### config.mk
export PLATFORM = ihp-sg13g2
export DESIGN_NAME = traffic_light_seq
export DESIGN_NICKNAME = d
export VERILOG_FILES = /design/src/rtl/traffic_light_seq.sv
export SDC_FILE = /design/constraint.sdc
export NUM_CORES = 1
export LEC_CHECK = 0
export ABC_AREA = 0
export ABC_CLOCK_PERIOD_IN_PS = 2100
export BUFFER_PORTS_ARGS = -buffer_cell sg13g2_buf_2
export CAP_MARGIN = 15
export CORE_MARGIN = 25
export CORE_UTILIZATION = 40
export DETAILED_ROUTE_END_ITERATION = 6
export PLACE_DENSITY_LB_ADDON = 0.08
export SLEW_MARGIN = 20
export SYNTH_ARGS = -nofsm -noshare
export SYNTH_HDL_FRONTEND = slang
export SYNTH_SLANG_ARGS = --single-unit
### constraint.sdc
create_clock -name clk -period 2.1 [get_ports clk]
set_input_delay 0.21 -clock clk [delete_from_list [all_inputs] [get_ports clk]]
set_output_delay 0.21 -clock clk [all_outputs]
set_load 0.005 [all_outputs]
### src/rtl/traffic_light_seq.sv
// traffic_light_seq
//   Two-road junction sequencer driven by one-cycle tick pulses from the
//   programmable divider. All phase lengths are counted in ticks. Supports a
//   pedestrian request (cuts main green short and lights walk during side
//   green) and a night mode (flashing main yellow, side dark).
// Ports:
//   clk         system clock
//   rst_n       asynchronous active-low reset
//   tick        one-clk pulse, synchronous to clk
//   ped_req     pedestrian button, asynchronous level
//   night_mode  night switch, asynchronous level
//   main_light  {red,yellow,green} main road, registered
//   side_light  {red,yellow,green} side road, registered
//   walk        pedestrian walk lamp, registered
//   state_code  current state encoding, registered
//   time_left   ticks remaining minus one in current phase, registered
module traffic_light_seq #(
    parameter logic [7:0] T_MAIN_G = 8'd8,
    parameter logic [7:0] T_MIN_G  = 8'd3,
    parameter logic [7:0] T_SIDE_G = 8'd5,
    parameter logic [7:0] T_YEL    = 8'd2,
    parameter logic [7:0] T_RED    = 8'd1
) (
    input  logic       clk,
    input  logic       rst_n,
    input  logic       tick,
    input  logic       ped_req,
    input  logic       night_mode,
    output logic [2:0] main_light,
    output logic [2:0] side_light,
    output logic       walk,
    output logic [2:0] state_code,
    output logic [7:0] time_left
);

    typedef enum logic [2:0] {
        MAIN_G = 3'd0,
        MAIN_Y = 3'd1,
        RED_A  = 3'd2,
        SIDE_G = 3'd3,
        SIDE_Y = 3'd4,
        RED_B  = 3'd5,
        NIGHT  = 3'd6
    } state_t;

    state_t     state, nxt_state;
    logic [7:0] timer, nxt_timer;
    logic       blink, nxt_blink;
    logic       walk_flag, nxt_walk_flag;
    logic       ped_pending;
    logic       ped_s1, ped_s2, ped_s3;
    logic       night_s1, night_sync;
    logic       ped_edge;
    logic       side_entry;

    assign ped_edge = ped_s2 & ~ped_s3;

    always_comb begin
        nxt_state     = state;
        nxt_timer     = timer;
        nxt_blink     = blink;
        nxt_walk_flag = walk_flag;
        side_entry    = 1'b0;
        case (state)
            MAIN_G: if (tick) begin
                // Elapsed ticks including this one equal T_MAIN_G - timer.
                if (timer == '0 || (ped_pending && (T_MAIN_G - timer) >= T_MIN_G)) begin
                    nxt_state = MAIN_Y;
                    nxt_timer = T_YEL - 8'd1;
                end else begin
                    nxt_timer = timer - 8'd1;
                end
            end
            MAIN_Y: if (tick) begin
                if (timer == '0) begin
                    nxt_state = RED_A;
                    nxt_timer = T_RED - 8'd1;
                end else begin
                    nxt_timer = timer - 8'd1;
                end
            end
            RED_A: if (tick) begin
                if (timer == '0) begin
                    if (night_sync) begin
                        nxt_state = NIGHT;
                        nxt_timer = '0;
                        nxt_blink = 1'b1;
                    end else begin
                        nxt_state     = SIDE_G;
                        nxt_timer     = T_SIDE_G - 8'd1;
                        nxt_walk_flag = ped_pending;
                        side_entry    = 1'b1;
                    end
                end else begin
                    nxt_timer = timer - 8'd1;
                end
            end
            SIDE_G: if (tick) begin
                if (timer == '0) begin
                    nxt_state = SIDE_Y;
                    nxt_timer = T_YEL - 8'd1;
                end else begin
                    nxt_timer = timer - 8'd1;
                end
            end
            SIDE_Y: if (tick) begin
                if (timer == '0) begin
                    nxt_state = RED_B;
                    nxt_timer = T_RED - 8'd1;
                end else begin
                    nxt_timer = timer - 8'd1;
                end
            end
            RED_B: if (tick) begin
                if (timer == '0) begin
                    if (night_sync) begin
                        nxt_state = NIGHT;
                        nxt_timer = '0;
                        nxt_blink = 1'b1;
                    end else begin
                        nxt_state = MAIN_G;
                        nxt_timer = T_MAIN_G - 8'd1;
                    end
                end else begin
                    nxt_timer = timer - 8'd1;
                end
            end
            NIGHT: if (tick) begin
                if (!night_sync) begin
                    nxt_state = RED_B;
                    nxt_timer = T_RED - 8'd1;
                end else begin
                    nxt_blink = ~blink;
                end
            end
            default: begin
                // Unused code: fall back to all-red clearance without waiting for a tick.
                nxt_state = RED_B;
                nxt_timer = T_RED - 8'd1;
            end
        endcase
    end

    always_ff @(posedge clk or negedge rst_n) begin
        if (!rst_n) begin
            state       <= RED_B;
            timer       <= T_RED - 8'd1;
            blink       <= 1'b0;
            walk_flag   <= 1'b0;
            ped_pending <= 1'b0;
            ped_s1      <= 1'b0;
            ped_s2      <= 1'b0;
            ped_s3      <= 1'b0;
            night_s1    <= 1'b0;
            night_sync  <= 1'b0;
            main_light  <= 3'b100;
            side_light  <= 3'b100;
            walk        <= 1'b0;
            state_code  <= 3'd5;
            time_left   <= T_RED - 8'd1;
        end else begin
            ped_s1     <= ped_req;
            ped_s2     <= ped_s1;
            ped_s3     <= ped_s2;
            night_s1   <= night_mode;
            night_sync <= night_s1;

            state     <= nxt_state;
            timer     <= nxt_timer;
            blink     <= nxt_blink;
            walk_flag <= nxt_walk_flag;
            // A new edge wins over the clear on side-green entry, so it is not lost.
            ped_pending <= ped_edge | (ped_pending & ~side_entry);

            // Outputs follow the current state, hence one clk behind it.
            case (state)
                MAIN_G:  begin main_light <= 3'b001; side_light <= 3'b100; end
                MAIN_Y:  begin main_light <= 3'b010; side_light <= 3'b100; end
                SIDE_G:  begin main_light <= 3'b100; side_light <= 3'b001; end
                SIDE_Y:  begin main_light <= 3'b100; side_light <= 3'b010; end
                NIGHT:   begin
                    main_light <= blink ? 3'b010 : 3'b000;
                    side_light <= blink ? 3'b100 : 3'b000;
                end
                default: begin main_light <= 3'b100; side_light <= 3'b100; end
            endcase
            walk       <= (state == SIDE_G) && walk_flag;
            state_code <= state;
            time_left  <= (state == NIGHT) ? '0 : timer;
        end
    end

endmodule

Yosys cells after proc, flatten, opt, wreduce, memory -nomap -nowiden

Index checks and enable logic that the tools add are counted.

Reductions and logical operators: 12
Bitwise operators: 7
Eq/ne operators: 25
Muxes and demuxes: 47
$add $sub $neg: 2
Magnitude comparators: 1

Operators by type and width:

| cell                  | number |
|---|---|
| $mux W8               | 13 |
| $mux W3               | 19 |
| $pmux W8 S6           | 1 |
| $ne A2 B2 Y1 const B  | 15 |
| $pmux W3 S7           | 1 |
| $pmux W3 S3           | 2 |
| $reduce_and A14 Y1    | 1 |
| $eq A3 B3 Y1 const B  | 3 |
| $mux W1               | 9 |
| $ge A8 B2 Y1 const B  | 1 |
| $logic_not A8 Y1      | 1 |
| $ne A2 B1 Y1 const B  | 4 |
| $sub A4 B8 Y8 const A | 1 |
| $sub A8 B1 Y8 const B | 1 |
| $reduce_and A7 Y1     | 1 |
| $eq A3 B2 Y1 const B  | 2 |
| $reduce_and A6 Y1     | 1 |
| $not A1 Y1            | 4 |
| $reduce_and A4 Y1     | 1 |
| $reduce_or A2 Y1      | 2 |
| $eq A3 B1 Y1 const B  | 1 |
| $logic_not A3 Y1      | 1 |
| $and A1 B1 Y1         | 2 |
| $logic_and A1 B1 Y1   | 2 |
| 5 further kinds       | 5 |

Output and inout bits: 18
Logic and storage cells: 109
Bits in registers: 37

Depth between registers and ports, before layout

Gate-level depths: netlist of the first run.

Word-level depth: 7
Gate-level depth with buffers: 7
Depth with buffers taken out: 5

Worst setup path before layout of the first run

Ideal clock, no wire load.

Kind: flip-flop to flip-flop
Start: register timer[2]
End: register state[2]
Required time: 1.962 ns
Arrival: 1.139 ns
Setup slack: 0.823 ns
Stages on the path, launching flop included: 8
Library setup time: 0.138 ns
Buffers on the path: 2
Path through: dfrbpq_1 buf_16 nor4_2 a21oi_1 a221oi_1 buf_4 nand3_1 a221oi_1

Longest elaborated chain between the ends: 6
Elaborated cells between the ends (all ways): 12

Ends and longest elaborated chain:

| element                        | RTL line | RTL |
|---|---|---|
| from (decl)                    | 47       | `logic [7:0] timer, nxt_timer;` |
| from (signal assigned)         | 147      | `timer <= T_RED - 8'd1;` |
| from (signal assigned)         | 169      | `timer <= nxt_timer;` |
| $sub A4 B8 Y8                  | 67       | `if (timer == '0 \|\| (ped_pending && (T_MAIN_G - timer) >= T_MIN_G)) begin` |
| $ge A8 B2 Y1                   | 67       |  |
| $logic_and A1 B1 Y1            | 67       |  |
| $logic_or A1 B1 Y1             | 67       |  |
| $ne A2 B2 Y1 (no line)         | -        |  |
| $reduce_and A14 Y1 (no line) * | -        |  |
| to (signal assigned)           | 168      | `state <= nxt_state;` |
| to (decl)                      | 46       | `state_t state, nxt_state;` |

Every way passes the cells marked *; elsewhere a longest branch is shown, timed or not.
A chain may end at the register's enable or synchronous reset.

Final worst setup path of the first run

Start: register state[2]
End: register state[2]

Longest elaborated chain between the ends: 3
Elaborated cells between the ends (all ways): 23

Ends and longest elaborated chain:

| element                                    | RTL line | RTL |
|---|---|---|
| $eq A3 B3 Y1, or another cell as far along | 64       | `case (state)` |
| $ne A2 B2 Y1 (no line)                     | -        |  |
| $reduce_and A14 Y1 (no line)               | -        |  |

Several ways; a longest one is shown, not always the timed one.

==> results of run 1 <==
[registers in the layout (all words and copies together), names as in the netlist]
| register | count |
|---|---|
| night_s1 | 1 |
| night_sync | 1 |
| ped_s1 | 1 |
| side_light | 3 |
| time_left | 8 |
| ped_s2 | 1 |
| main_light | 3 |
| walk_flag | 1 |
| timer | 8 |
| state_code | 3 |
| state | 3 |
| ped_s3 | 1 |
| blink | 1 |
| ped_pending | 1 |
| walk | 1 |
[cell usage in the layout (no fill, tap or decap), drive strengths merged]
cell type  Yosys  final
nor2b          5      5
a21o           2      2
nand3b         2      2
nand2         10     10
nor2          10     10
a22oi          1      1
nand2b         4      4
o21ai         11     11
buf            9     46
and2          14     14
mux2           4      4
and4           1      1
a221oi         5      5
nor4           4      4
or4            4      4
xnor2          3      3
dfrbpq        37     37
or2            5      5
inv            9     12
nand3         10     10
or3            1      1
a21oi         10     10
nor3           4      4
[layout make-up]
class                      instances  area (sq um)  area share [%]
multi-input combinational        110          1118           32.54
sequential                        37          1813           52.77
inverter                           9         48.99           1.426
timing repair buffer              37         308.4           8.980
clock inverter                     3         16.33          0.4754
clock buffer                       9         130.6           3.803
[power breakdown]
group	internal, mW	switching (mW)
Sequential	1.25	0.0951
Clock	0.161	0.156
Combinational	0.321	0.396
Total	1.74	0.647
[worst max path at each step]
stage               slack (ns)  startpoint  cells past startpoint  endpoint
global route              0.32    state[2]                      6  state[2]
detailed placement        0.50    state[2]                      6  state[2]
global placement          0.54    state[2]                      7  state[0]
floorplan                 0.82    timer[2]                      7  state[2]
CTS                       0.48    state[2]                      6  state[2]
finish                    0.51    state[2]                      6  state[2]
[cells by family (layout without fill, tap and decap cells)]
group | count (synthesis) | after routing
AND/OR/NAND/NOR | 74 | 74
flip-flops | 37 | 37
AO/OA/AOI/OAI | 29 | 29
buffers and inverters | 18 | 58
multiplexers | 4 | 4
XOR/XNOR | 3 | 3
[Yosys cell counts]
library cell	number	area [sq um]
a21o_1	2	25.40
a21oi_1	10	90.72
a221oi_1	5	72.58
a22oi_1	1	10.85
and2_1	14	127.0
and4_1	1	14.52
buf_1	6	43.55
buf_16	1	45.36
buf_4	1	14.52
buf_8	1	23.59
dfrbpq_1	37	1813
inv_1	9	48.99
mux2_1	4	72.58
nand2_1	10	72.58
nand2b_1	4	36.29
nand3_1	10	90.72
nand3b_1	2	25.40
nor2_1	10	72.58
nor2b_1	5	45.36
nor3_1	4	36.29
nor4_1	2	21.77
nor4_2	2	43.55
o21ai_1	11	99.79
or2_1	5	45.36
or3_1	1	12.70
or4_1	4	58.06
xnor2_1	3	43.55
[routing by layer]
metal	track usage, %	up-vias
Metal1	-	676
Metal2	10.58	550
Metal3	6.099	31
Metal4	0	0
Metal5	0	-
[worst max-delay path, delay by kind of cell, from the launching register on]
kind / cells / cell delay (ns)
AOI/OAI and AO/OA: 3 / 0.67
buffers and inverters: 1 / 0.21
DFF: 1 / 0.23
and+or+nand+nor: 2 / 0.34
==> reports/qor.yml, run 1 <==
run_status:
  outcome: "finished, final reports clean"
detailed_routing:
  drt-metal2-wl_microns: 2873
  drt_wl_total_microns: 5337
  drtIter0Drc: 53
  metal3_length_microns: 2312
  viasPerCell: 6.132
  drc: 0
  vias: 1257
  wl_metal4_microns: 151
  avgRoutedWirePerCell_microns: 26.03
  routed.top_layer: "Metal4"
  postRouteAntennaNets: 0
  first_pass_iters: 4
clock_tree:
  path_clk_slew_ns: 0.04
  cts_root_buffer: "buf_4"
  clock_path_buffers: 2
  numCtsBuffers: 9
  cts_hold_buffers: 0
  postCtsSetupBuffers: 0
  clock_sinks: 37
  cts-resized-gates: 0
  h-tree-depth: 3
  worstSkewPairLatency_ns: 0.22
  cts_tree: "built"
sta:
  drv_fanout: 0
  worst_clock_skew_ns: 0.005110
  setup_tns_ns: 0
  worstMarginPinSlew_ns: 0.2920
  fmax_ghz: 0.6286
  slew_viol_final: 0
  fin_ws_ns: 0.5092
  whs_ns: 0.07473
  final_hold_viol_count: 0
  max_slew_margin_pct: 88.36
  min_period_over_period_pct: 75.75
  rsz0062_at_grt: "no"
  setup_viol: 0
  period_minus_slack_ns: 1.591
critical_path:
  worstReg2RegStart: "state[2]"
  setup.worst_path.class: "reg2reg"
  start_kind: "flop"
  cp_max_fo: 8
  slowest_stage: "a22oi_1"
  regToRegSetupSlack_ns: 0.51
  reg2reg_to: "state[2]"
  critPathArrivalTime_ns: 1.67
  crit_path_cell_trace: "nor2b_1, a22oi_1, a221oi_1, buf_1, nand3_1, a221oi_1"
  worstPathRequired_ns: 2.18
  end_kind: "flop"
  path_common_cell: "a221oi_1"
  max_stage_delay_ns: 0.27
  rr_worst_depth: 6
power:
  vdd_drop_max_mv: 3.680
  leakage_nw: 251.7
  finalPower_mw: 2.384
  power_density_mw_per_mm2: 694.0
placement:
  dp_hpwl_microns: 4076
  dpl_cell_area_sq_mm: 0.003288
  io_buffers: 22
  dp_cells: 193
  gp_congestion: 0.4739
  dp_slack_ns: 0.5037
logic_synthesis:
  synth_cell_types: 27
  synth_xor_xnor_area_share_pct: 1.402
  synth.cell_area_sq_mm: 0.003106
  synth-simple-area-share_pct: 22.61
  synth_compound_area_share_pct: 9.637
  yosysWarningCount: 1
  syn_inst: 165
  synth_nets: 170
  synth_mux_area_share_pct: 2.336
  synth_seq_cells: 37
  synth_comb_area_leader: "simple AND/OR/NAND/NOR gates"
  syn_area_per_cell_sq_um: 18.83
  synth-seq-area-share_pct: 58.35
grt:
  grt_pass1_vias: 1303
  grt_use_total_pct: 4.045
  grt_overflow: 0
  antenna_found_initial: 0
  grt_pass1_wl_microns: 8496
  grt_max_degree: 9
min_path:
  hold_class: "in2reg"
  hold_start: "ped_req"
  hold-path-cell-count: 1
  hold_end: "ped_s1"
finish:
  stdcell_count: 205
  drive_above_1_share_pct: 16.10
  postLayoutCellArea_sq_mm: 0.003435
  area_growth_pct: 10.57
  final_util_pct: 47.28
  nFillCells: 445
  antenna_cells: 0
  fin_nets: 209
die:
  initial_utilization_pct: 42.76
  die_w_microns: 138.1
  chipHeight_microns: 138.1
  dieArea_sq_mm: 0.01908
  core-area_sq_mm: 0.007265
  io_pins: 23
  taps: 0
  row_count: 22
flow_run:
  cap_violations: 0
Power figures use the tool's default switching activity.
==> run 2: changes to the inputs <==
ABC_CLOCK_PERIOD_IN_PS = 1500   (was 2100)
clock period = 1.5 ns   (was 2.1 ns; I/O delays follow)
==> reports/qor.yml, run 2 (synthesis gave the netlist of run 1 again) <==
sta:
  slew_viol_final: 0
  fmax_ghz: 0.7040
  worst_clock_skew_ns: 0.009136
  setup_viol: 0
  max_slew_margin_pct: 89.54
  rsz0062_at_grt: "no"
  worstMarginPinSlew_ns: 0.2623
  drv_fanout: 0
  period_minus_slack_ns: 1.420
  whs_ns: 0.1440
  min_period_over_period_pct: 94.69
  final_hold_viol_count: 0
  fin_ws_ns: 0.07963
  setup_tns_ns: 0
placement:
  dp_slack_ns: 0.1122
  io_buffers: 22
  gp_congestion: 0.4697
  dp_cells: 198
  dp_hpwl_microns: 4196
clock_tree:
  h-tree-depth: 3
  cts_tree: "built"
  clock_sinks: 37
  clock_path_buffers: 2
  worstSkewPairLatency_ns: 0.23
  numCtsBuffers: 9
  cts_root_buffer: "buf_4"
  path_clk_slew_ns: 0.04
power:
  leakage_nw: 248.8
  clkPwrFrac_pct: 13.2
  vdd_drop_max_mv: 7.990
  pwr-share-comb_pct: 30.3
  power.internal_mw: 2.453
  power_frac_seq_pct: 56.5
  power.switching_uw: 923.2
  power_density_mw_per_mm2: 962.7
  swShare_pct: 27.34
critical_path:
  worstPathRequired_ns: 1.61
  reg2reg_to: "state[0]"
  regToRegSetupSlack_ns: 0.08
  crit_family: "compound AO/OA/AOI/OAI gates"
  slowest_stage: "nor4_2"
  max_stage_delay_ns: 0.25
  critPathArrivalTime_ns: 1.53
  worstReg2RegStart: "timer[4]"
  end_kind: "flop"
  setup.worst_path.class: "reg2reg"
  rr_worst_depth: 6
  cp_max_fo: 7
  startpoint: "timer[4]"
  critical_path_buf_inv_count: 1
  crit_path_cell_trace: "nor4_2, a21oi_1, a221oi_1, buf_1, mux2_1, a21oi_1"
  start_kind: "flop"
  path_common_cell: "a21oi_1"
finish:
  drive_above_1_share_pct: 16.51
  antenna_cells: 0
  top_regs: "time_left (8), timer (8)"
  fin_nets: 216
  final_cell_mix: "dfrbpq_1 (37), buf_2 (24), buf_1 (18)"
  stdcell_count: 212
  final_common_cell: "dfrbpq_1"
  final_util_pct: 48.28
  area_growth_pct: 12.91
  nFillCells: 435
die:
  chipHeight_microns: 138.1
  dieArea_sq_mm: 0.01908
  core-area_sq_mm: 0.007265
  die_w_microns: 138.1
  taps: 0
  initial_utilization_pct: 42.76
  io_pins: 23
  row_count: 22
min_path:
  hold_class: "in2async"
detailed_routing:
  postRouteAntennaNets: 0
  drt_wl_total_microns: 5485
  first_pass_iters: 4
  viasPerCell: 6.330
  drc: 0
  avgRoutedWirePerCell_microns: 25.87
  drtIter0Drc: 93
  vias: 1342
grt:
  grt_use_total_pct: 4.137
  antenna_found_initial: 0
  grt_pass1_vias: 1327
  grt_overflow: 0
  grt_max_degree: 9
  grt_pass1_wl_microns: 8827
run_status:
  outcome: "finished, final reports clean"
flow_run:
  cap_violations: 0
## run 2: cell types whose count changed in the layout (fill, tap and decap cells not counted)
cell	previous run	this run
dlygate4sd3_1	0	2
buf_2	22	24
buf_1	15	18
## run 2: repair_timing
action                                  4_1_cts  5_1_grt
resized for setup                             0        1
hold buffers                                  2        0
hold endpoints to repair                      2        0
setup buffers                                 0        0
endpoints found under the setup margin        0        2
## run 2: per-stage QoR
| stage | area [sq um] | power, mW |
|---|---|---|
| CTS | 3505 | 3.403 |
| detailed placement | 3326 | 2.945 |
| floorplan | 3106 | 2.641 |
| finish | 3507 | 3.376 |
| global route | 3507 | 3.601 |
| global placement | 3326 | 2.927 |
## run 2: cell type report
cell class / count / area (sq um) / share of cell area [%]
sequential: 37 / 1813 / 51.68
multi-input combinational: 110 / 1118 / 31.87
timing repair buffer: 44 / 381.0 / 10.86
clock buffer: 9 / 130.6 / 3.725
inverter: 9 / 48.99 / 1.397
clock inverter: 3 / 16.33 / 0.4656
## run 2: worst max path at each step
| stage | slack [ns] | endpoint | cells after the start |
|---|---|---|---|
| floorplan | 0.22 | state[2] | 7 |
| global placement | 0.16 | state[0] | 7 |
| detailed placement | 0.11 | state[0] | 7 |
| CTS | 0.09 | state[0] | 7 |
| global route | 0.02 | state[0] | 6 |
| finish | 0.08 | state[0] | 6 |
## run 2: routing by layer
metal	global-route usage [%]	wire [microns]	vias up
Metal4	0	205	0
Metal3	6.208	2366	49
Metal1	-	-	690
Metal5	0	0	-
Metal2	10.86	2912	603
## run 2: power by group through the flow
stage               Sequential [mW]  Clock, mW  Combinational (mW)
CTS                            1.91      0.461                1.03
global placement               1.91          0                1.01
finish                         1.91      0.446                1.02
detailed placement             1.92          0                1.02
floorplan                      1.87          0               0.771
global route                   1.94      0.501                1.16
==> run 3: changes to the inputs <==
RECOVER_POWER = 100   (was not set)
==> reports/qor.yml, run 3 (synthesis gave the netlist of run 1 again) <==
finish:
  area_growth_pct: 11.80
  antenna_cells: 0
  stdcell_count: 212
  top_regs: "time_left (8), timer (8)"
  multi_input_area_sq_mm: 0.001118
  final_cell_mix: "dfrbpq_1 (37), buf_1 (37), and2_1 (14)"
  regArea_sq_mm: 0.001813
  fin_nets: 216
  postLayoutCellArea_sq_mm: 0.003473
  nFillCells: 436
  drive_above_1_share_pct: 7.547
die:
  io_pins: 23
  die_w_microns: 138.1
  core-area_sq_mm: 0.007265
  dieArea_sq_mm: 0.01908
  chipHeight_microns: 138.1
  row_count: 22
  initial_utilization_pct: 42.76
  taps: 0
sta:
  worstMarginPinSlew_ns: 0.2734
  worst_clock_skew_ns: 0.007824
  min_period_over_period_pct: 95.24
  final_hold_viol_count: 0
  setup_tns_ns: 0
  fmax_ghz: 0.7000
  slew_viol_final: 0
  period_minus_slack_ns: 1.429
  rsz0062_at_grt: "no"
  drv_fanout: 0
  setup_viol: 0
  max_slew_margin_pct: 89.10
power:
  finalPower_mw: 3.350
  vdd_drop_max_mv: 8.058
  power_density_mw_per_mm2: 964.5
  leakage_nw: 250.1
detailed_routing:
  first_pass_iters: 4
  avgRoutedWirePerCell_microns: 26.01
  drtIter0Drc: 85
  viasPerCell: 6.292
  postRouteAntennaNets: 0
  vias: 1334
  drt_wl_total_microns: 5514
  drc: 0
critical_path:
  setup.worst_path.class: "reg2reg"
  critPathArrivalTime_ns: 1.53
  worstReg2RegStart: "timer[4]"
  cp_max_fo: 7
  start_kind: "flop"
  rr_worst_depth: 6
  reg2reg_to: "state[0]"
  worstPathRequired_ns: 1.61
  regToRegSetupSlack_ns: 0.07
  end_kind: "flop"
grt:
  grt_max_degree: 9
  grt_pass1_vias: 1327
  grt_pass1_wl_microns: 8827
  grt_use_total_pct: 4.137
  grt_overflow: 0
  antenna_found_initial: 0
clock_tree:
  worstSkewPairLatency_ns: 0.23
  cts_root_buffer: "buf_4"
  path_clk_slew_ns: 0.05
  numCtsBuffers: 9
  cts_tree: "built"
  clock_path_buffers: 2
  clock_sinks: 37
  postCtsSetupBuffers: 0
  h-tree-depth: 3
placement:
  dp_cells: 198
  dpl_cell_area_sq_mm: 0.003326
  gp_congestion: 0.4697
  io_buffers: 22
  dp_hpwl_microns: 4196
run_status:
  outcome: "finished, final reports clean"
min_path:
  hold_end: "night_sync"
  hold_class: "reg2reg"
  hold_start: "night_s1"
  hold-path-cell-count: 0
flow_run:
  cap_violations: 0
-- run 3: changes by cell type in the layout (fill, tap and decap cells not counted) --
cell / delta
buf_1: +19
buf_2: -19
-- run 3: how the worst max path moves through the flow --
stage                         from       end
after floorplan           timer[2]  state[2]
after global placement    timer[1]  state[0]
after detailed placement  timer[1]  state[0]
after CTS                 timer[1]  state[0]
after global routing      timer[4]  state[0]
final                     timer[4]  state[0]
-- run 3: worst max-delay path, stage by stage (launching register included) --
cell and delay (ns):
dfrbpq_1 0.24, nor4_2 0.25, a21oi_1 0.16, a221oi_1 0.25, buf_1 0.17, mux2_1 0.18, a21oi_1 0.06
-- run 3: stage by stage --
stage	hold slack, ns	setup slack, ns	util (%)
final	0.1947	0.07139	47.80
after global routing	0.2050	0.01916	47.80
after CTS	0.1390	0.09067	48.25
after detailed placement	0.1883	0.1122	45.78
after global placement	0.1851	0.1635	45.78
after floorplan	0.1822	0.2231	-
-- run 3: cell type report --
class	instances	share of cell area (%)
Inverter	9	1.411
Sequential cell	37	52.19
Clock inverter	3	0.4702
Clock buffer	9	3.762
Multi-Input combinational cell	110	32.18
Timing Repair Buffer	44	9.979
-- run 3: report_power, final --
part | switching [mW] | internal, mW | total [mW]
sequential | 0.149 | 1.76 | 1.91
combinational | 0.560 | 0.440 | 1.00
clock | 0.218 | 0.225 | 0.444
-- run 3: routing by layer --
metal | track usage, % | up-vias | wire length [microns]
Metal1 | - | 689 | -
Metal2 | 10.86 | 610 | 3029
Metal3 | 6.208 | 35 | 2377
Metal4 | 0 | 0 | 106
Metal5 | 0 | - | 0
-- run 3: repair_timing --
action / 4_1_cts / 5_1_grt
hold buffers: 2 / 0
hold endpoints to repair: 2 / 0
setup endpoints to repair: 0 / 2
resized for setup: 0 / 1
